## src/rtl/sys_controller_pkg.sv

```systemverilog
// Shared configuration for the systolic-array controller: array geometry, datapath widths
// and the controller FSM state type.
package Config;

  localparam int unsigned sys_rows   = 6;
  localparam int unsigned sys_cols   = 3;
  localparam int unsigned W_BITWIDTH = 8;
  localparam int unsigned P_BITWIDTH = 32;

  typedef enum logic [2:0] {
    StIdle,
    StLoadW,
    StStream,
    StDrain,
    StDone
  } ctrl_state_e;

endpackage

```

## src/rtl/sys_ctrl_cnt.sv

```systemverilog
// Clearable up-counter with enable and a terminal-count compare against a run-time value.
module sys_ctrl_cnt #(
  parameter int unsigned Width = 4
) (
  input  logic             clk_i,
  input  logic             rst_ni,
  input  logic             clr_i,
  input  logic             en_i,
  input  logic [Width-1:0] tc_val_i,
  output logic [Width-1:0] cnt_o,
  output logic             tc_o
);

  logic [Width-1:0] cnt_q, cnt_d;

  always_comb begin
    cnt_d = cnt_q;
    if (clr_i) begin
      cnt_d = '0;
    end else if (en_i) begin
      cnt_d = cnt_q + Width'(1);
    end
  end

  always_ff @(posedge clk_i or negedge rst_ni) begin
    if (!rst_ni) begin
      cnt_q <= '0;
    end else begin
      cnt_q <= cnt_d;
    end
  end

  assign cnt_o = cnt_q;
  assign tc_o  = (cnt_q == tc_val_i);

endmodule

```

## src/rtl/sys_controller.sv

```systemverilog
// Job sequencer for a systolic array: weight load, activation stream, result drain.
// Define WEIGHT_REUSE_EN to add reuse_w_i, letting a job skip the weight load.
module sys_controller
  import Config::*;
#(
  parameter  int unsigned MAX_VEC = 256,
  localparam int unsigned VEC_W   = $clog2(MAX_VEC + 1),
  localparam int unsigned ROW_W   = $clog2(sys_rows)
) (
  input  logic             clk_i,
  input  logic             rst_ni,
  input  logic             start_i,
  input  logic             abort_i,
`ifdef WEIGHT_REUSE_EN
  input  logic             reuse_w_i,
`endif
  input  logic [VEC_W-1:0] num_vectors_i,
  output logic             ready_o,
  output logic             busy_o,
  output logic             w_load_en_o,
  output logic [ROW_W-1:0] w_row_sel_o,
  output logic             act_valid_o,
  output logic [VEC_W-1:0] act_idx_o,
  output logic             res_valid_o,
  output logic [VEC_W-1:0] res_idx_o,
  output logic             done_o
);

  localparam int unsigned LAT = sys_rows + sys_cols - 1;

  ctrl_state_e      state_q, state_d;
  logic [VEC_W-1:0] n_q, n_d;
  logic [LAT-2:0]   pipe_q, pipe_d;
  logic ready_q, ready_d, w_load_en_q, w_load_en_d, act_valid_q, act_valid_d;
  logic res_valid_q, res_valid_d, done_q, done_d;
  logic row_tc, act_tc, res_tc, skip_load;
  logic [ROW_W-1:0] row_cnt;
  logic [VEC_W-1:0] act_cnt, res_cnt;

`ifdef WEIGHT_REUSE_EN
  logic wl_q, wl_d;
  assign skip_load = reuse_w_i & wl_q;

  always_comb begin
    wl_d = wl_q;
    if (state_q == StLoadW) begin
      if (abort_i) begin
        wl_d = 1'b0;
      end else if (row_tc) begin
        wl_d = 1'b1;
      end
    end
  end

  always_ff @(posedge clk_i or negedge rst_ni) begin
    if (!rst_ni) begin
      wl_q <= 1'b0;
    end else begin
      wl_q <= wl_d;
    end
  end
`else
  assign skip_load = 1'b0;
`endif

  always_comb begin
    state_d = state_q;
    n_d     = n_q;
    unique case (state_q)
      StIdle: begin
        if (start_i && !abort_i) begin
          n_d = num_vectors_i;
          if (skip_load) begin
            state_d = (num_vectors_i == '0) ? StDone : StStream;
          end else begin
            state_d = StLoadW;
          end
        end
      end
      StLoadW:  if (row_tc) state_d = (n_q == '0) ? StDone : StStream;
      StStream: if (act_tc) state_d = StDrain;
      StDrain:  if (res_valid_q && res_tc) state_d = StDone;
      StDone:   state_d = StIdle;
      default:  state_d = StIdle;
    endcase
    if (abort_i) state_d = StIdle;
  end

  // Outputs are decoded from the next state so they line up with state_q in the same cycle.
  always_comb begin
    ready_d     = (state_d == StIdle);
    w_load_en_d = (state_d == StLoadW);
    act_valid_d = (state_d == StStream);
    done_d      = (state_d == StDone);
    pipe_d      = (state_d == StIdle) ? '0 : ((pipe_q << 1) | (LAT - 1)'(act_valid_q));
    res_valid_d = pipe_q[LAT-2] && (state_d != StIdle);
  end

  always_ff @(posedge clk_i or negedge rst_ni) begin
    if (!rst_ni) begin
      state_q     <= StIdle;
      n_q         <= '0;
      pipe_q      <= '0;
      ready_q     <= 1'b1;
      w_load_en_q <= 1'b0;
      act_valid_q <= 1'b0;
      res_valid_q <= 1'b0;
      done_q      <= 1'b0;
    end else begin
      state_q     <= state_d;
      n_q         <= n_d;
      pipe_q      <= pipe_d;
      ready_q     <= ready_d;
      w_load_en_q <= w_load_en_d;
      act_valid_q <= act_valid_d;
      res_valid_q <= res_valid_d;
      done_q      <= done_d;
    end
  end

  sys_ctrl_cnt #(.Width(ROW_W)) u_row_cnt (
    .clk_i    (clk_i),
    .rst_ni   (rst_ni),
    .clr_i    (state_d != StLoadW),
    .en_i     (state_q == StLoadW),
    .tc_val_i (ROW_W'(sys_rows - 1)),
    .cnt_o    (row_cnt),
    .tc_o     (row_tc)
  );

  sys_ctrl_cnt #(.Width(VEC_W)) u_act_cnt (
    .clk_i    (clk_i),
    .rst_ni   (rst_ni),
    .clr_i    (state_d != StStream),
    .en_i     (state_q == StStream),
    .tc_val_i (n_q - VEC_W'(1)),
    .cnt_o    (act_cnt),
    .tc_o     (act_tc)
  );

  // Results span STREAM and DRAIN; the count advances on each issued result.
  sys_ctrl_cnt #(.Width(VEC_W)) u_res_cnt (
    .clk_i    (clk_i),
    .rst_ni   (rst_ni),
    .clr_i    (!(state_d == StStream || state_d == StDrain)),
    .en_i     (res_valid_q),
    .tc_val_i (n_q - VEC_W'(1)),
    .cnt_o    (res_cnt),
    .tc_o     (res_tc)
  );

  assign ready_o     = ready_q;
  assign busy_o      = ~ready_q;
  assign w_load_en_o = w_load_en_q;
  assign w_row_sel_o = row_cnt;
  assign act_valid_o = act_valid_q;
  assign act_idx_o   = act_cnt;
  assign res_valid_o = res_valid_q;
  assign res_idx_o   = res_cnt;
  assign done_o      = done_q;

endmodule
```

## config.mk

```make
export PLATFORM = asap7
export DESIGN_NAME = sys_controller
export DESIGN_NICKNAME = d
export VERILOG_FILES = /design/src/rtl/sys_controller_pkg.sv /design/src/rtl/sys_ctrl_cnt.sv /design/src/rtl/sys_controller.sv
export SDC_FILE = /design/constraint.sdc
export NUM_CORES = 1
export LEC_CHECK = 0
export BUFFER_PORTS_ARGS = -buffer_cell BUFx2_ASAP7_75t_R
export CORE_AREA = 1 1 13 13.2
export CORNER = TC
export DETAILED_ROUTE_END_ITERATION = 6
export DIE_AREA = 0 0 14 14.2
export PLACE_DENSITY = 0.46
export REMOVE_ABC_BUFFERS = 1
export SLEW_MARGIN = 20
export SYNTH_ARGS = -nofsm -noshare
export SYNTH_HDL_FRONTEND = slang
export SYNTH_HIERARCHICAL = 1
export SYNTH_MINIMUM_KEEP_SIZE = 0
export SYNTH_SLANG_ARGS = --single-unit
```

## constraint.sdc

```tcl
# times in ps, capacitances in fF
create_clock -name clk_i -period 1450 [get_ports clk_i]
set_input_delay 145 -clock clk_i [delete_from_list [all_inputs] [get_ports clk_i]]
set_output_delay 145 -clock clk_i [all_outputs]
set_load 2 [all_outputs]
```

## asap7_excerpts/config.mk

```make
# From asap7/config.mk (excerpt)
# The design's config.mk overrides what is set with ?=.
export DONT_USE_CELLS          = *x1p*_ASAP7* *xp*_ASAP7*
export DONT_USE_CELLS          += SDF* ICG*
export PLACE_DENSITY ?= 0.60
export MIN_ROUTING_LAYER       ?= M2
export MIN_CLK_ROUTING_LAYER   ?= M4
export MAX_ROUTING_LAYER       ?= M7
```

## asap7_excerpts/tech.lef

```lef
# From asap7/lef/asap7_tech_1x_201209.lef (excerpt)
LAYER M2
  TYPE ROUTING ;
  DIRECTION HORIZONTAL ;
  WIDTH 0.018 ;
  PITCH 0.045 0.036 ;
END M2
LAYER M3
  TYPE ROUTING ;
  DIRECTION VERTICAL ;
  PITCH 0.036 ;
  WIDTH 0.018 ;
END M3
LAYER M4
  TYPE ROUTING ;
  DIRECTION HORIZONTAL ;
  PITCH 0.048 ;
  WIDTH 0.024 ;
END M4
LAYER M5
  TYPE ROUTING ;
  DIRECTION VERTICAL ;
  PITCH 0.048 ;
  WIDTH 0.024 ;
END M5
LAYER M6
  TYPE ROUTING ;
  DIRECTION HORIZONTAL ;
  PITCH 0.064 ;
  WIDTH 0.032 ;
END M6
LAYER M7
  TYPE ROUTING ;
  DIRECTION VERTICAL ;
  PITCH 0.064 ;
  WIDTH 0.032 ;
  TYPE ROUTING ;
  DIRECTION VERTICAL ;
END M7
# From asap7/lef/asap7sc7p5t_28_R_1x_220121a.lef (excerpt)
SITE asap7sc7p5t
  CLASS CORE ;
  SIZE 0.054 BY 0.270 ;
END asap7sc7p5t
```

## asap7_excerpts/setRC.tcl

```tcl
# From asap7/setRC.tcl (excerpt)
# Resistance in kohm and capacitance in fF, per um of wire. Final timing uses extracted values instead.
set_layer_rc -layer M2 -resistance 4.62311E-02 -capacitance 1.84542E-01
set_layer_rc -layer M3 -resistance 3.63251E-02 -capacitance 1.53955E-01
set_layer_rc -layer M4 -resistance 2.03083E-02 -capacitance 1.89434E-01
set_layer_rc -layer M5 -resistance 1.93005E-02 -capacitance 1.71593E-01
set_layer_rc -layer M6 -resistance 1.18619E-02 -capacitance 1.76146E-01
set_layer_rc -layer M7 -resistance 1.25311E-02 -capacitance 1.47030E-01
set_wire_rc -signal -resistance 3.23151E-02 -capacitance 1.73323E-01
set_wire_rc -clock -resistance 5.13971E-02 -capacitance 1.44549E-01
```

## asap7_excerpts/cells.lib

```liberty
/* Parts of the Liberty data used for synthesis and timing (excerpt, values as in the source). It
   holds, for a selection of cell families, the type with the most instances after synthesis of run
   1. It also covers part of the worst setup path after layout of run 1. Delay tables are given for
   some arcs of that path, cut to the rows and columns near its slews and loads. Where several
   tables fit an arc's edges, the slowest sets its delay; tables that set no delay on this path are
   left out. All files have the units and conditions of the first. Everything else is left out. */
/* asap7/lib/NLDM/asap7sc7p5t_INVBUF_RVT_TT_nldm_220122.lib.gz */
library (asap7sc7p5t_INVBUF_RVT_TT_nldm_211120) {
  delay_model : table_lookup;
  capacitive_load_unit (1,ff);
  leakage_power_unit : "1pW";
  time_unit : "1ps";
  voltage_unit : "1V";
  nom_temperature : 25;
  nom_voltage : 0.7;
  operating_conditions (PVT_0P7V_25C) {
    process : 1;
    temperature : 25;
    voltage : 0.7;
  }
  cell (INVx1_ASAP7_75t_R) {
    area : 0.04374;
    leakage_power () {
      value : 51.1588;
    }
    pin (Y) {
      direction : output;
      function : "!A";
    }
    pin (A) {
      direction : input;
      capacitance : 0.619928;
      rise_capacitance : 0.619928;
      fall_capacitance : 0.619647;
    }
  }
}
/* asap7/lib/NLDM/asap7sc7p5t_SEQ_RVT_TT_nldm_220123.lib */
library (asap7sc7p5t_SEQ_RVT_TT_nldm_220123) {
  lu_table_template (delay_template_7x7) {
    variable_1 : input_net_transition;
    variable_2 : total_output_net_capacitance;
  }
  cell (DFFASRHQNx1_ASAP7_75t_R) {
    area : 0.37908;
    leakage_power () {
      value : 288.555;
    }
    pin (QN) {
      direction : output;
      function : "IQN";
      timing () {
        related_pin : "CLK";
        timing_sense : non_unate;
        timing_type : rising_edge;
        cell_rise (delay_template_7x7) {
          index_1 ("20, 40");
          index_2 ("5.76, 11.52");
          values ( \
            "84.197, 108.496", \
            "89.7751, 114.05" \
          );
        }
      }
    }
    pin (CLK) {
      direction : input;
      capacitance : 0.462899;
      rise_capacitance : 0.462899;
      fall_capacitance : 0.461096;
    }
    pin (D) {
      direction : input;
      capacitance : 0.561679;
      rise_capacitance : 0.561679;
      fall_capacitance : 0.558755;
    }
    pin (RESETN) {
      direction : input;
      capacitance : 0.73979;
      rise_capacitance : 0.73979;
      fall_capacitance : 0.737324;
    }
    pin (SETN) {
      direction : input;
      capacitance : 1.07945;
      rise_capacitance : 1.07724;
      fall_capacitance : 1.07945;
    }
    ff (IQN,IQNN) {
      clear : "!SETN";
      clocked_on : "CLK";
      next_state : "!D";
      preset : "!RESETN";
    }
  }
}
/* asap7/lib/NLDM/asap7sc7p5t_SIMPLE_RVT_TT_nldm_211120.lib.gz */
library (asap7sc7p5t_SIMPLE_RVT_TT_nldm_211120) {
  lu_table_template (delay_template_7x7_x1) {
    variable_1 : input_net_transition;
    variable_2 : total_output_net_capacitance;
  }
  cell (AND2x2_ASAP7_75t_R) {
    area : 0.08748;
    leakage_power () {
      value : 149.786;
    }
    pin (Y) {
      direction : output;
      function : "(A * B)";
    }
    pin (A) {
      direction : input;
      capacitance : 0.483326;
      rise_capacitance : 0.483326;
      fall_capacitance : 0.470103;
    }
    pin (B) {
      direction : input;
      capacitance : 0.526322;
      rise_capacitance : 0.526025;
      fall_capacitance : 0.526322;
    }
  }
  cell (AND4x1_ASAP7_75t_R) {
    area : 0.10206;
    pin (Y) {
      direction : output;
      function : "(A * B * C * D)";
      timing () {
        related_pin : "B";
        timing_sense : positive_unate;
        timing_type : combinational;
        cell_rise (delay_template_7x7_x1) {
          index_1 ("5, 10, 20");
          index_2 ("1.44, 2.88");
          values ( \
            "32.177, 39.1535", \
            "33.2194, 40.2012", \
            "35.3909, 42.3627" \
          );
        }
      }
    }
    pin (A) {
      direction : input;
      capacitance : 0.59462;
      rise_capacitance : 0.593463;
      fall_capacitance : 0.59462;
    }
    pin (B) {
      direction : input;
      capacitance : 0.552521;
      rise_capacitance : 0.552521;
      fall_capacitance : 0.541169;
    }
    pin (C) {
      direction : input;
      capacitance : 0.549304;
      rise_capacitance : 0.549304;
      fall_capacitance : 0.53609;
    }
    pin (D) {
      direction : input;
      capacitance : 0.567779;
      rise_capacitance : 0.567779;
      fall_capacitance : 0.554802;
    }
  }
  cell (NOR2x1_ASAP7_75t_R) {
    area : 0.08748;
    pin (Y) {
      direction : output;
      function : "(!A * !B)";
      timing () {
        related_pin : "A";
        timing_sense : negative_unate;
        timing_type : combinational;
        cell_rise (delay_template_7x7_x1) {
          index_1 ("10, 20");
          index_2 ("0.72, 1.44, 2.88");
          values ( \
            "11.0345, 13.9278, 19.6124", \
            "13.4771, 16.6966, 22.4117" \
          );
        }
      }
    }
    pin (A) {
      direction : input;
      capacitance : 1.00136;
      rise_capacitance : 0.963743;
      fall_capacitance : 1.00136;
    }
    pin (B) {
      direction : input;
      capacitance : 1.01718;
      rise_capacitance : 1.01718;
      fall_capacitance : 1.01471;
    }
  }
  cell (OR3x1_ASAP7_75t_R) {
    area : 0.08748;
    leakage_power () {
      value : 98.7865;
    }
    pin (Y) {
      direction : output;
      function : "(A) + (B) + (C)";
      timing () {
        related_pin : "B";
        timing_sense : positive_unate;
        timing_type : combinational;
        cell_fall (delay_template_7x7_x1) {
          index_1 ("10, 20");
          index_2 ("0.72, 1.44, 2.88");
          values ( \
            "28.5706, 32.1562, 38.094", \
            "30.9661, 34.5532, 40.4876" \
          );
        }
      }
    }
    pin (A) {
      direction : input;
      capacitance : 0.591509;
      rise_capacitance : 0.591509;
      fall_capacitance : 0.589412;
    }
    pin (B) {
      direction : input;
      capacitance : 0.553062;
      rise_capacitance : 0.541743;
      fall_capacitance : 0.553062;
    }
    pin (C) {
      direction : input;
      capacitance : 0.553348;
      rise_capacitance : 0.540973;
      fall_capacitance : 0.553348;
    }
  }
  cell (XNOR2x2_ASAP7_75t_R) {
    area : 0.16038;
    pin (Y) {
      direction : output;
      function : "(A * B) + (!A * !B)";
      timing () {
        related_pin : "B";
        timing_sense : negative_unate;
        timing_type : combinational;
        when : "!A";
        cell_fall (delay_template_7x7_x1) {
          index_1 ("10, 20");
          index_2 ("1.44, 2.88, 5.76");
          values ( \
            "35.6131, 39.2336, 45.1802", \
            "38.2382, 41.883, 47.8217" \
          );
        }
      }
    }
    pin (A) {
      direction : input;
      capacitance : 0.972655;
      rise_capacitance : 0.968393;
      fall_capacitance : 0.972655;
    }
    pin (B) {
      direction : input;
      capacitance : 0.940348;
      rise_capacitance : 0.940348;
      fall_capacitance : 0.83577;
    }
  }
  cell (XOR2x2_ASAP7_75t_R) {
    area : 0.16038;
    leakage_power () {
      value : 239.295;
    }
    pin (Y) {
      direction : output;
      function : "(A * !B) + (!A * B)";
    }
    pin (A) {
      direction : input;
      capacitance : 0.920837;
      rise_capacitance : 0.839147;
      fall_capacitance : 0.920837;
    }
    pin (B) {
      direction : input;
      capacitance : 0.972031;
      rise_capacitance : 0.972031;
      fall_capacitance : 0.964337;
    }
  }
}
```

# --- Cells and area after synthesis of run 1, for the excerpt's cell types ---
synth_cells_by_type:
  columns: ["lib_cell", "n", "area_um2"]
  rows:
  - ["DFFASRHQNx1", 44, 16.680]
  - ["INVx1", 44, 1.925]
  - ["XOR2x2", 20, 3.208]
  - ["AND2x2", 17, 1.487]
  - ["XNOR2x2", 14, 2.245]
  - ["OR3x1", 12, 1.050]
  - ["NOR2x1", 11, 0.962]
  - ["AND4x1", 8, 0.816]
  - ["types not in the excerpt (27)", 91, 9.798]
  - ["all cells", 261, 38.170]

# --- Worst setup path after layout of run 1, arc by arc ---
# Extracted parasitics: loads include the wires, and delays are computed at the effective capacitance, not at the whole load.
layout_launch:
  kind: "reg2reg"
  launch_clock_arrival_ps: 58.3
layout_arcs:
  columns: ["lib_cell", "arc", "edges", "input_wire_delay_ps", "input_slew_ps", "fanout", "output_load_fF", "cell_delay_ps", "out_arrival_ps"]
  rows:
  - ["DFFASRHQNx1", "CLK->QN", "rise->rise", 0.0, 27.6, 7, 6.06, 87.4, 145.6]
  - ["AND4x1", "D->Y", "rise->rise", 0.4, 67.3, 6, 4.91, 57.1, 203.2]
  - ["AND3x1", "C->Y", "rise->rise", 0.3, 52.8, 2, 1.54, 34.6, 238.1]
  - ["AND2x2", "B->Y", "rise->rise", 0.0, 20.6, 1, 1.02, 23.2, 261.3]
  - ["XNOR2x2", "B->Y", "rise->fall", 0.1, 10.7, 2, 2.29, 37.8, 299.2]
  - ["XOR2x2", "B->Y", "fall->rise", 0.3, 15.5, 1, 0.75, 34.3, 333.8]
  - ["AND4x1", "C->Y", "rise->rise", 0.1, 10.0, 1, 0.72, 30.2, 364.1]
  - ["AND4x1", "B->Y", "rise->rise", 0.1, 14.4, 2, 1.61, 34.9, 399.1]
  - ["INVx1", "A->Y", "rise->fall", 0.2, 22.4, 2, 1.31, 13.2, 412.5]
  - ["OR3x1", "B->Y", "fall->fall", 0.1, 14.3, 1, 0.55, 28.8, 441.3]
  - ["AO221x2", "B1->Y", "fall->fall", 0.0, 11.6, 14, 11.28, 55.1, 496.4]
  - ["OR3x1", "C->Y", "fall->fall", 0.4, 52.4, 2, 1.76, 41.4, 538.3]
  - ["NOR2x1", "A->Y", "fall->rise", 0.1, 20.0, 3, 2.34, 20.2, 558.6]
  - ["OR3x1", "C->Y", "rise->rise", 0.2, 29.7, 2, 2.18, 27.4, 586.2]
  - ["XNOR2x1", "B->Y", "rise->rise", 0.1, 23.4, 1, 0.60, 23.1, 609.5]
  - ["AND2x2", "B->Y", "rise->rise", 0.0, 17.6, 1, 0.71, 21.5, 631.0]
layout_path_end:
  arrival_ps: 631.1
  required_time_ps: 1492.1
  slack_ps: 861.1

==> reports/summary.log, run 1 <==
qor: outcome.status complete, no violations
qor: grt.grt_util_m4 0.0140
qor: sta.setup_viol 0
qor: power.power.density 1430 nW/µm²
qor: synth.yosys.cell_types.count 35
qor: worst_setup_path.data_arrival_time_of_the_critical_path 631 ps
qor: clock_network.cts_made_buffers 5
qor: worst_setup_path.timing.critical_path.required 1492 ps
qor: floorplan.start_util 0.269
qor: power.swShare 0.360
qor: grt.globalRouteTotalUtil 0.0451
qor: grt.globalRouteOverflowTotal 0
qor: layout.area_delta_synth_final 19.7%
qor: worst_setup_path.crit-reg2reg-launch n_q[0]$_DFFE_PN0P_
qor: worst_setup_path.regToRegEndpoint u_act_cnt/cnt_o[5]$_DFFE_PN0P_
qor: clock_network.cts_buffer_depth 2
qor: synth.share_of_the_synthesized_area_in_the_top_cell_type 0.437
qor: grt.grt_pass1_vias 2305
qor: worst_setup_path.timing.setup.critical_path_class flop to flop
qor: layout.drive_above_1_share 0.371
qor: hold_path.worst_hold_start pipe_q[6]$_DFF_PN0_
qor: synth.netlist.top_cell.by_area DFFASRHQNx1_ASAP7_75t_R
qor: power.net-switching-power 0.0236 mW
qor: placement.dpl.hpwl 549 µm
qor: floorplan.fp.dieArea 199 µm²
qor: grt.grt_busiest_layer M2
qor: synth.synth_async_sr_flop_share 1.00
qor: power.internal_power 0.0419 mW
qor: worst_setup_path.endpoint_kind flop
qor: sta.finalCriticalPeriod 589 ps
qor: sta.skew 3.68 ps
qor: power.share_seq_of_total_power 0.397
qor: detailed_routing.via_count_normalized_by_instance_count 5.64
qor: detailed_routing.detail-route-antenna-nets 0
qor: grt.wire_length_of_the_first_global_routing_pass 1.13 mm
qor: hold_path.min_delay_path_depth 2
qor: sta.worstMarginPinSlew 201 ps
qor: sta.max_freq 1700 MHz
qor: clock_network.cts_tree done
qor: flow_run.timing.max_cap.violations 0
qor: clock_network.worst_setup_hold_path_clk_slew 28 ps
qor: sta.final_hold_viol_count 0
qor: floorplan.num_rows 44
qor: detailed_routing.vias 2440
qor: synth.synth_cells 261
qor: worst_setup_path.worst-path-max-fanout 14
qor: detailed_routing.detail_route.wl_per_cell 1.64 µm
qor: synth.synthesis.yosys.warnings 35
qor: worst_setup_path.reg2reg_slack 861 ps
qor: clock_network.cts_root_buffer BUFx4_ASAP7_75t_R
qor: hold_path.min_delay_worst_endpoint res_valid_o$_DFF_PN0_
qor: worst_setup_path.reg2regPathDepth 15
qor: detailed_routing.total_wire_length_after_detailed_routing 711 µm
qor: hold_path.min_path_type flop to flop
qor: sta.grt_setup_unrepaired false
qor: sta.tns 0 ps
qor: grt.groute.layer.m2.usage 0.106
qor: synth.synth_area_per_cell 0.146 µm²
qor: detailed_routing.pre_antenna_drt_iters 4
qor: grt.pin_count_of_the_biggest_net_entering_global_routing 45
qor: synth.synth_area 38.2 µm²
qor: placement.port-buffer-count 39
qor: clock_network.number_of_hold_repair_buffers_added_at_the_cts_stage 0
qor: detailed_routing.drc 0
qor: synth.yosys-top-cells-count 44 x DFFASRHQNx1_ASAP7_75t_R, 44 x INVx1_ASAP7_75t_R, 20 x XOR2x2_ASAP7_75t_R, 17 x AND2x2_ASAP7_75t_R, 14 x XNOR2x2_ASAP7_75t_R
qor: worst_setup_path.worst_setup_start_kind flop
qor: sta.timing.final.max_slew_violations 0
qor: power.report.power.total 0.0655 mW
qor: detailed_routing.drt_iter0_drc 58
qor: layout.stdcell_count 433
qor: placement.dpl.cell_count 425
qor: placement.gp_routability_congestion 0.543
qor: synth.seq_area_frac_synth 0.437
qor: layout.final_nets 357
qor: power.ir_drop 455 µV
qor: grt.m3_track_demand_over_resource_in_global_routing 0.0847
qor: floorplan.die_height 14.2 µm
qor: clock_network.cts_resized 0
qor: power.cellLeakagePower 32.8 nW
qor: clock_network.cts.htree.levels 2
qor: synth.synth_top_flop_cell DFFASRHQNx1_ASAP7_75t_R
qor: layout.insertedDiodeCount 0
qor: layout.final_core_util 0.322
qor: sta.hold_slack 77.5 ps
qor: power.power_frac_comb 0.287
qor: clock_network.post-cts-setup-buffer-count 0
qor: floorplan.die_width 14 µm
qor: sta.final.period_utilization 0.406
qor: floorplan.fp.coreArea 142 µm²
qor: clock_network.worstSkewPairLatency 59 ps
qor: synth.synth_seq_cells 44
qor: clock_network.clock_sink_count 44
qor: synth.synth_top_cells_by_area DFFASRHQNx1_ASAP7_75t_R 44%, XOR2x2_ASAP7_75t_R 8.4%, XNOR2x2_ASAP7_75t_R 5.9%
qor: sta.timing.slew.headroom 0.372
qor: floorplan.floorplan.io_pins 40
qor: power.share_clk_of_total_power 0.316
metal layers:
layer | up-vias | wire length [µm]
M1 | 946 | -
M2 | 1375 | 322
M3 | 88 | 323
M4 | 31 | 37
M5 | 0 | 28
M6 | 0 | 0
M7 | - | 0
cells by family after synthesis:
logic type      after synthesis  share of synthesized area
compound gates               28                     0.0794
xor+xnor                     42                      0.180
buf+inv                      53                     0.0714
flops                        44                      0.437
other cells                   5                    0.00573
simple gates                 89                      0.227
critical path, stage by stage (launching register included):
cell,delay (ps)
DFFASRHQNx1_ASAP7_75t_R,87
AND4x1_ASAP7_75t_R,57
AND3x1_ASAP7_75t_R,35
AND2x2_ASAP7_75t_R,23
XNOR2x2_ASAP7_75t_R,38
XOR2x2_ASAP7_75t_R,34
AND4x1_ASAP7_75t_R,30
AND4x1_ASAP7_75t_R,35
INVx1_ASAP7_75t_R,13
OR3x1_ASAP7_75t_R,29
AO221x2_ASAP7_75t_R,55
OR3x1_ASAP7_75t_R,41
NOR2x1_ASAP7_75t_R,20
OR3x1_ASAP7_75t_R,27
XNOR2x1_ASAP7_75t_R,23
AND2x2_ASAP7_75t_R,22
area by class of cell:
cell class                      count  area, µm²
Clock buffer                        5      0.510
Clock inverter                      3      0.277
Fill cell                         708       96.1
Inverter                           48       2.22
Multi-Input combinational cell    159       18.5
Sequential cell                    44       16.7
Tap cell                           88       2.57
Tie cell                           47       2.06
Timing Repair Buffer               39       2.84
sequential cells by signal, indices dropped and copies added (netlist names):
| signal | flops |
|---|---|
| w_load_en_o | 1 |
| act_valid_o | 1 |
| n_q | 9 |
| done_o | 1 |
| u_res_cnt/cnt_o | 9 |
| pipe_q | 7 |
| u_act_cnt/cnt_o | 9 |
| state_q | 2 |
| res_valid_o | 1 |
| ready_o | 1 |
| u_row_cnt/cnt_o | 3 |
worst max path at each step:
stage	slack, ps	end	start
2_1_floorplan	896	u_act_cnt/cnt_o[5]$_DFFE_PN0P_	n_q[0]$_DFFE_PN0P_
3_3_place_gp	876	u_act_cnt/cnt_o[5]$_DFFE_PN0P_	n_q[0]$_DFFE_PN0P_
3_5_place_dp	870	u_act_cnt/cnt_o[5]$_DFFE_PN0P_	n_q[0]$_DFFE_PN0P_
4_1_cts	863	u_act_cnt/cnt_o[5]$_DFFE_PN0P_	n_q[0]$_DFFE_PN0P_
5_1_grt	847	u_act_cnt/cnt_o[5]$_DFFE_PN0P_	n_q[0]$_DFFE_PN0P_
6_report	861	u_act_cnt/cnt_o[5]$_DFFE_PN0P_	n_q[0]$_DFFE_PN0P_
placed cells by master (no fill, tap or decap), types with 2 or more instances in the layout:
master	instances
AND2x2_ASAP7_75t_R	17
AND2x4_ASAP7_75t_R	2
AND3x1_ASAP7_75t_R	13
AND3x2_ASAP7_75t_R	3
AND4x1_ASAP7_75t_R	8
AO21x1_ASAP7_75t_R	10
BUFx2_ASAP7_75t_R	39
BUFx4_ASAP7_75t_R	5
DFFASRHQNx1_ASAP7_75t_R	44
INVx1_ASAP7_75t_R	44
INVx2_ASAP7_75t_R	2
INVx4_ASAP7_75t_R	3
NAND2x1_ASAP7_75t_R	4
NAND3x1_ASAP7_75t_R	2
NOR2x1_ASAP7_75t_R	11
OA211x2_ASAP7_75t_R	9
OA21x2_ASAP7_75t_R	2
OAI21x1_ASAP7_75t_R	3
OR2x2_ASAP7_75t_R	6
OR3x1_ASAP7_75t_R	12
OR4x1_ASAP7_75t_R	6
OR5x1_ASAP7_75t_R	2
TIEHIx1_ASAP7_75t_R	46
XNOR2x1_ASAP7_75t_R	7
XNOR2x2_ASAP7_75t_R	14
XOR2x2_ASAP7_75t_R	20
power by group through the flow:
stage | Combinational, mW | Sequential (mW) | Clock [mW]
CTS | 0.0188 | 0.0260 | 0.0215
global route | 0.0197 | 0.0262 | 0.0225
detailed placement | 0.0188 | 0.0268 | 0
floorplan | 0.0160 | 0.0265 | 0
global placement | 0.0188 | 0.0267 | 0
finish | 0.0188 | 0.0260 | 0.0207
per-stage QoR:
stage          instance area [µm²]  setup slack, ps
3_3_place_gp                  44.9              876
6_report                      45.7              861
5_1_grt                       45.7              847
3_5_place_dp                  44.9              870
2_1_floorplan                 39.5              896
4_1_cts                       45.7              863
No activity file was read; power rests on OpenSTA's default activity.
==> inputs of run 2 (changes only) <==
==> constraint.sdc (replaced) <==
# times in ps, capacitances in fF
create_clock -name clk_i -period 550 [get_ports clk_i]
set_input_delay 55 -clock clk_i [delete_from_list [all_inputs] [get_ports clk_i]]
set_output_delay 55 -clock clk_i [all_outputs]
set_load 2 [all_outputs]
==> reports/summary.log, run 2 (synthesis gave the netlist of run 1 again) <==
qor: grt.grt_pass1_vias 2310
qor: outcome.status complete, no violations
qor: layout.layout.filler_cells 726
qor: sta.fin_ws 28.9 ps
qor: sta.finalCriticalPeriod 521 ps
qor: clock_network.clock_sink_count 44
qor: clock_network.number_of_hold_repair_buffers_added_at_the_cts_stage 0
qor: placement.pre_cts_slack 35.1 ps
qor: layout.area_delta_synth_final 21.3%
qor: detailed_routing.via_count_normalized_by_instance_count 5.55
qor: worst_setup_path.worst_setup_start_kind flop
qor: placement.gp_routability_congestion 0.516
qor: layout.drive_above_1_share 0.384
qor: clock_network.post-cts-setup-buffer-count 0
qor: grt.globalRouteTotalUtil 0.0464
qor: detailed_routing.detail_route.wl_per_cell 1.60 µm
qor: grt.groute.layer.m2.usage 0.106
qor: grt.pin_count_of_the_biggest_net_entering_global_routing 45
qor: worst_setup_path.endpoint_kind flop
qor: layout.sequential_cell_area 16.7 µm²
qor: clock_network.cts_root_buffer BUFx4_ASAP7_75t_R
qor: detailed_routing.total_wire_length_after_detailed_routing 704 µm
qor: worst_setup_path.timing.critical_path.required 592 ps
qor: power.share_seq_of_total_power 0.384
qor: floorplan.fp.coreArea 142 µm²
qor: worst_setup_path.data_arrival_time_of_the_critical_path 563 ps
qor: detailed_routing.detail-route-antenna-nets 0
qor: layout.final_nets 364
qor: sta.final_hold_viol_count 0
qor: power.internal_power 0.113 mW
qor: grt.m3_track_demand_over_resource_in_global_routing 0.0895
qor: power.swShare 0.356
qor: layout.area_of_the_multi_input_gates 18.5 µm²
qor: floorplan.start_util 0.269
qor: power.share_clk_of_total_power 0.312
qor: detailed_routing.pre_antenna_drt_iters 4
qor: grt.globalRouteOverflowTotal 0
qor: sta.max_freq 1920 MHz
qor: layout.final_common_cell TIEHIx1_ASAP7_75t_R
qor: power.cellLeakagePower 33.7 nW
qor: floorplan.die_height 14.2 µm
qor: clock_network.worst_setup_hold_path_clk_slew 28 ps
qor: clock_network.cts.htree.levels 2
qor: sta.final.period_utilization 0.947
qor: grt.grt_util_m4 0.0144
qor: sta.setup_viol 0
qor: sta.worstMarginPinSlew 198 ps
qor: clock_network.cts_made_buffers 5
qor: flow_run.timing.max_cap.violations 0
qor: sta.tns 0 ps
qor: floorplan.floorplan.io_pins 40
qor: layout.layout_common_cells 46 x TIEHIx1_ASAP7_75t_R, 44 x INVx1_ASAP7_75t_R, 44 x DFFASRHQNx1_ASAP7_75t_R
qor: worst_setup_path.startpoint n_q[3]$_DFFE_PN0P_
qor: sta.timing.slew.headroom 0.380
qor: sta.grt_setup_unrepaired false
qor: power.net-switching-power 0.0622 mW
qor: placement.dpl.hpwl 546 µm
qor: clock_network.cts_resized 0
qor: worst_setup_path.reg2reg_slack 29 ps
qor: worst_setup_path.worstSetupEndpoint u_act_cnt/cnt_o[5]$_DFFE_PN0P_
qor: floorplan.fp.dieArea 199 µm²
qor: detailed_routing.vias 2444
qor: worst_setup_path.timing.setup.critical_path_class flop to flop
qor: floorplan.num_rows 44
qor: layout.insertedDiodeCount 0
qor: worst_setup_path.crit-reg2reg-launch n_q[3]$_DFFE_PN0P_
qor: placement.port-buffer-count 39
qor: worst_setup_path.reg2regPathDepth 15
qor: clock_network.cts_buffer_depth 2
qor: worst_setup_path.worst-path-max-fanout 3
qor: sta.skew 3.89 ps
qor: worst_setup_path.regToRegEndpoint u_act_cnt/cnt_o[5]$_DFFE_PN0P_
qor: sta.timing.final.max_slew_violations 0
qor: hold_path.min_path_type input port to flop
qor: clock_network.cts_tree done
qor: grt.wire_length_of_the_first_global_routing_pass 1.16 mm
qor: grt.grt_busiest_layer M2
qor: power.power_frac_comb 0.304
qor: power.power.density 3770 nW/µm²
qor: power.ir_drop 872 µV
qor: floorplan.die_width 14 µm
qor: detailed_routing.drc 0
qor: detailed_routing.drt_iter0_drc 61
qor: clock_network.worstSkewPairLatency 59 ps
## run 2: power groups by stage
stage / clock (mW) / sequential, mW / combinational [mW]
after floorplan: 0 / 0.0698 / 0.0421
after global placement: 0 / 0.0691 / 0.0538
after detailed placement: 0 / 0.0692 / 0.0536
after CTS: 0.0566 / 0.0671 / 0.0537
after global routing: 0.0591 / 0.0676 / 0.0561
final: 0.0545 / 0.0671 / 0.0532
## run 2: cell type report
cell class / instances / share of cell area
Tap cell: 88 / 0.0554
Multi-Input combinational cell: 159 / 0.401
Tie cell: 47 / 0.0444
Clock buffer: 5 / 0.0110
Timing Repair Buffer: 46 / 0.0746
Inverter: 48 / 0.0479
Sequential cell: 44 / 0.360
Clock inverter: 3 / 0.00598
## run 2: critical path, stage by stage, from the launching register on
cell and delay, ps:
DFFASRHQNx1_ASAP7_75t_R 71, AND4x1_ASAP7_75t_R 39, AND3x1_ASAP7_75t_R 31, AND2x2_ASAP7_75t_R 24
XNOR2x2_ASAP7_75t_R 38, XOR2x2_ASAP7_75t_R 34, AND4x1_ASAP7_75t_R 30, AND4x1_ASAP7_75t_R 34
INVx1_ASAP7_75t_R 12, OR3x1_ASAP7_75t_R 29, AO221x2_ASAP7_75t_R 35, OR3x1_ASAP7_75t_R 35
NOR2x1_ASAP7_75t_R 21, OR3x1_ASAP7_75t_R 27, XNOR2x1_ASAP7_75t_R 23, AND2x2_ASAP7_75t_R 21
## run 2: worst min-delay path by stage
stage	from	to	slack, ps	cells past startpoint
floorplan	rst_ni	ready_o$_DFF_PN1_	28	0
global placement	num_vectors_i[4]	n_q[4]$_DFFE_PN0P_	80	2
detailed placement	num_vectors_i[1]	n_q[1]$_DFFE_PN0P_	80	2
CTS	num_vectors_i[6]	n_q[6]$_DFFE_PN0P_	9	2
global route	num_vectors_i[3]	n_q[3]$_DFFE_PN0P_	7	2
finish	num_vectors_i[6]	n_q[6]$_DFFE_PN0P_	11	2
## run 2: metal layers
layer / vias up / wire length, µm
M1: 960 / -
M2: 1375 / 305
M3: 84 / 339
M4: 25 / 37
M5: 0 / 22
M6: 0 / 0
M7: - / 0
## run 2: through the flow
step / utilization / cell area (µm²) / hold WS [ps] / total power, mW / cells
floorplan: - / 39.5 / 28.3 / 0.112 / 298
CTS: 0.327 / 46.3 / 9.32 / 0.177 / 440
detailed placement: 0.321 / 45.5 / 79.7 / 0.123 / 432
global route: 0.327 / 46.3 / 7.32 / 0.183 / 440
finish: 0.327 / 46.3 / 11.5 / 0.175 / 440
global placement: 0.321 / 45.5 / 79.7 / 0.123 / 432
==> inputs of run 3 (changes only) <==
--- a/config.mk
+++ b/config.mk
@@ -10,9 +10,7 @@
 export CORNER = TC
 export DETAILED_ROUTE_END_ITERATION = 6
 export DIE_AREA = 0 0 14 14.2
-export PLACE_DENSITY = 0.46
 export REMOVE_ABC_BUFFERS = 1
-export SLEW_MARGIN = 20
 export SYNTH_ARGS = -nofsm -noshare
 export SYNTH_HDL_FRONTEND = slang
 export SYNTH_HIERARCHICAL = 1
==> reports/summary.log, run 3 (synthesis gave the netlist of run 1 again) <==
qor: grt.globalRouteOverflowTotal 0
qor: sta.timing.final.max_slew_violations 0
qor: power.power.density 3790 nW/µm²
qor: clock_network.cts_root_buffer BUFx4_ASAP7_75t_R
qor: detailed_routing.m2Wirelength 291 µm
qor: floorplan.start_util 0.269
qor: detailed_routing.pre_antenna_drt_iters 4
qor: detailed_routing.vias 2459
qor: power.cellLeakagePower 33.5 nW
qor: grt.grt_pass1_vias 2339
qor: sta.timing.slew.headroom 0.363
qor: grt.pin_count_of_the_biggest_net_entering_global_routing 45
qor: sta.final.period_utilization 0.962
qor: worst_setup_path.timing.critical_path.required 592 ps
qor: layout.layout.filler_cells 694
qor: power.share_seq_of_total_power 0.382
qor: power.ir_drop 1020 µV
qor: floorplan.num_rows 44
qor: power.internal_power 0.113 mW
qor: clock_network.cts_buffer_depth 2
qor: worst_setup_path.endpoint_kind flop
qor: sta.max_freq 1890 MHz
qor: placement.dpl.hpwl 544 µm
qor: clock_network.post-cts-setup-buffer-count 0
qor: sta.final_hold_viol_count 0
qor: power.power_frac_comb 0.305
qor: detailed_routing.detail-route-antenna-nets 0
qor: layout.area_delta_synth_final 21.1%
qor: sta.grt_setup_unrepaired false
qor: placement.pre_cts_slack 30.3 ps
qor: detailed_routing.total_wire_length_after_detailed_routing 699 µm
qor: worst_setup_path.reg2reg_slack 21 ps
qor: clock_network.worstSkewPairLatency 59 ps
qor: floorplan.die_height 14.2 µm
qor: clock_network.worst_setup_hold_path_clk_slew 29 ps
qor: floorplan.fp.dieArea 199 µm²
qor: floorplan.fp.coreArea 142 µm²
qor: flow_run.timing.max_cap.violations 0
qor: placement.gp_routability_congestion 0.557
qor: worst_setup_path.worst-path-max-fanout 6
qor: power.swShare 0.358
qor: detailed_routing.m4_wirelength 57 µm
qor: layout.insertedDiodeCount 0
qor: grt.wire_length_of_the_first_global_routing_pass 1.13 mm
qor: power.net-switching-power 0.0628 mW
qor: layout.layout_common_cells 46 x TIEHIx1_ASAP7_75t_R, 44 x INVx1_ASAP7_75t_R, 44 x DFFASRHQNx1_ASAP7_75t_R
qor: sta.setup_viol 0
qor: sta.fin_ws 21.1 ps
qor: sta.finalCriticalPeriod 529 ps
qor: layout.drive_above_1_share 0.382
qor: grt.globalRouteTotalUtil 0.0450
qor: detailed_routing.drt_iter0_drc 42
qor: clock_network.clock_sink_count 44
qor: placement.dpl.cell_count 431
qor: layout.final_common_cell TIEHIx1_ASAP7_75t_R
qor: floorplan.die_width 14 µm
qor: sta.skew 4.13 ps
qor: layout.final_nets 363
qor: worst_setup_path.timing.setup.critical_path_class flop to flop
qor: clock_network.number_of_hold_repair_buffers_added_at_the_cts_stage 0
qor: placement.port-buffer-count 39
qor: hold_path.min_path_type input port to flop
qor: floorplan.floorplan.io_pins 40
qor: power.share_clk_of_total_power 0.313
qor: clock_network.cts_resized 0
qor: sta.worstMarginPinSlew 204 ps
qor: layout.stdcell_count 439
qor: worst_setup_path.worst_setup_start_kind flop
qor: clock_network.cts.htree.levels 2
qor: worst_setup_path.data_arrival_time_of_the_critical_path 571 ps
qor: sta.tns 0 ps
qor: detailed_routing.m3RoutedLength 329 µm
qor: detailed_routing.drc 0
qor: detailed_routing.via_count_normalized_by_instance_count 5.60
qor: clock_network.cts_tree done
qor: outcome.status complete, no violations
qor: clock_network.cts_made_buffers 5
qor: detailed_routing.detail_route.wl_per_cell 1.59 µm
-- run 3: per-layer routing --
layer,global-route usage,part of all wire,vias up
M3,0.0856,0.47,116
M4,0.0188,0.082,24
M7,0,0,-
M2,0.102,0.42,1360
M5,0.0144,0.030,0
M6,0,0,0
M1,-,-,959
-- run 3: metrics by stage --
stage	hold WS, ps	cell area, µm²	power (mW)	util
final	11.3	46.2	0.175	0.326
after global routing	8.04	46.2	0.183	0.326
after floorplan	28.3	39.5	0.112	-
after CTS	10.2	46.2	0.177	0.326
after detailed placement	79.8	45.4	0.123	0.320
after global placement	79.8	45.4	0.122	0.320
-- run 3: critical path, cell delays in order (launching register included) --
cell                     delay, ps
DFFASRHQNx1_ASAP7_75t_R         71
AND4x1_ASAP7_75t_R              39
AND3x1_ASAP7_75t_R              31
AND2x2_ASAP7_75t_R              23
XNOR2x2_ASAP7_75t_R             38
XOR2x2_ASAP7_75t_R              34
AND4x1_ASAP7_75t_R              29
AND4x1_ASAP7_75t_R              34
INVx1_ASAP7_75t_R               13
OR3x1_ASAP7_75t_R               30
AOI22x1_ASAP7_75t_R             35
OR2x2_ASAP7_75t_R               34
NOR2x1_ASAP7_75t_R              17
OR4x1_ASAP7_75t_R               46
XNOR2x1_ASAP7_75t_R             16
AND2x4_ASAP7_75t_R              21
-- run 3: power by group through the flow --
stage               sequential (mW)  combinational [mW]  clock [mW]
detailed placement           0.0691              0.0536           0
CTS                          0.0672              0.0537      0.0559
floorplan                    0.0698              0.0421           0
global route                 0.0674              0.0561      0.0591
global placement             0.0691              0.0534           0
finish                       0.0671              0.0535      0.0549
-- run 3: final timing paths --
check | start | depth (start not counted) | end
max | n_q[3]$_DFFE_PN0P_ | 15 | u_res_cnt/cnt_o[8]$_DFFE_PN0P_
min | num_vectors_i[3] | 2 | n_q[3]$_DFFE_PN0P_
max reg2reg | n_q[3]$_DFFE_PN0P_ | 15 | u_res_cnt/cnt_o[8]$_DFFE_PN0P_
min reg2reg | pipe_q[5]$_DFF_PN0_ | 2 | pipe_q[6]$_DFF_PN0_
max in group asynchronous | rst_ni | 1 | ready_o$_DFF_PN1_
min in group asynchronous | rst_ni | 1 | u_act_cnt/cnt_o[6]$_DFFE_PN0P_
-- run 3: layout make-up --
class                   instances  area (µm²)  share of cell area
clock buffers                   5       0.510              0.0110
clock inverters                 3       0.277             0.00599
inverters                      48        2.22              0.0479
multi-input cells             159        18.5               0.401
flip-flops and latches         44        16.7               0.361
well taps                      88        2.57              0.0555
tie cells                      47        2.06              0.0445
repair buffers                 45        3.37              0.0729
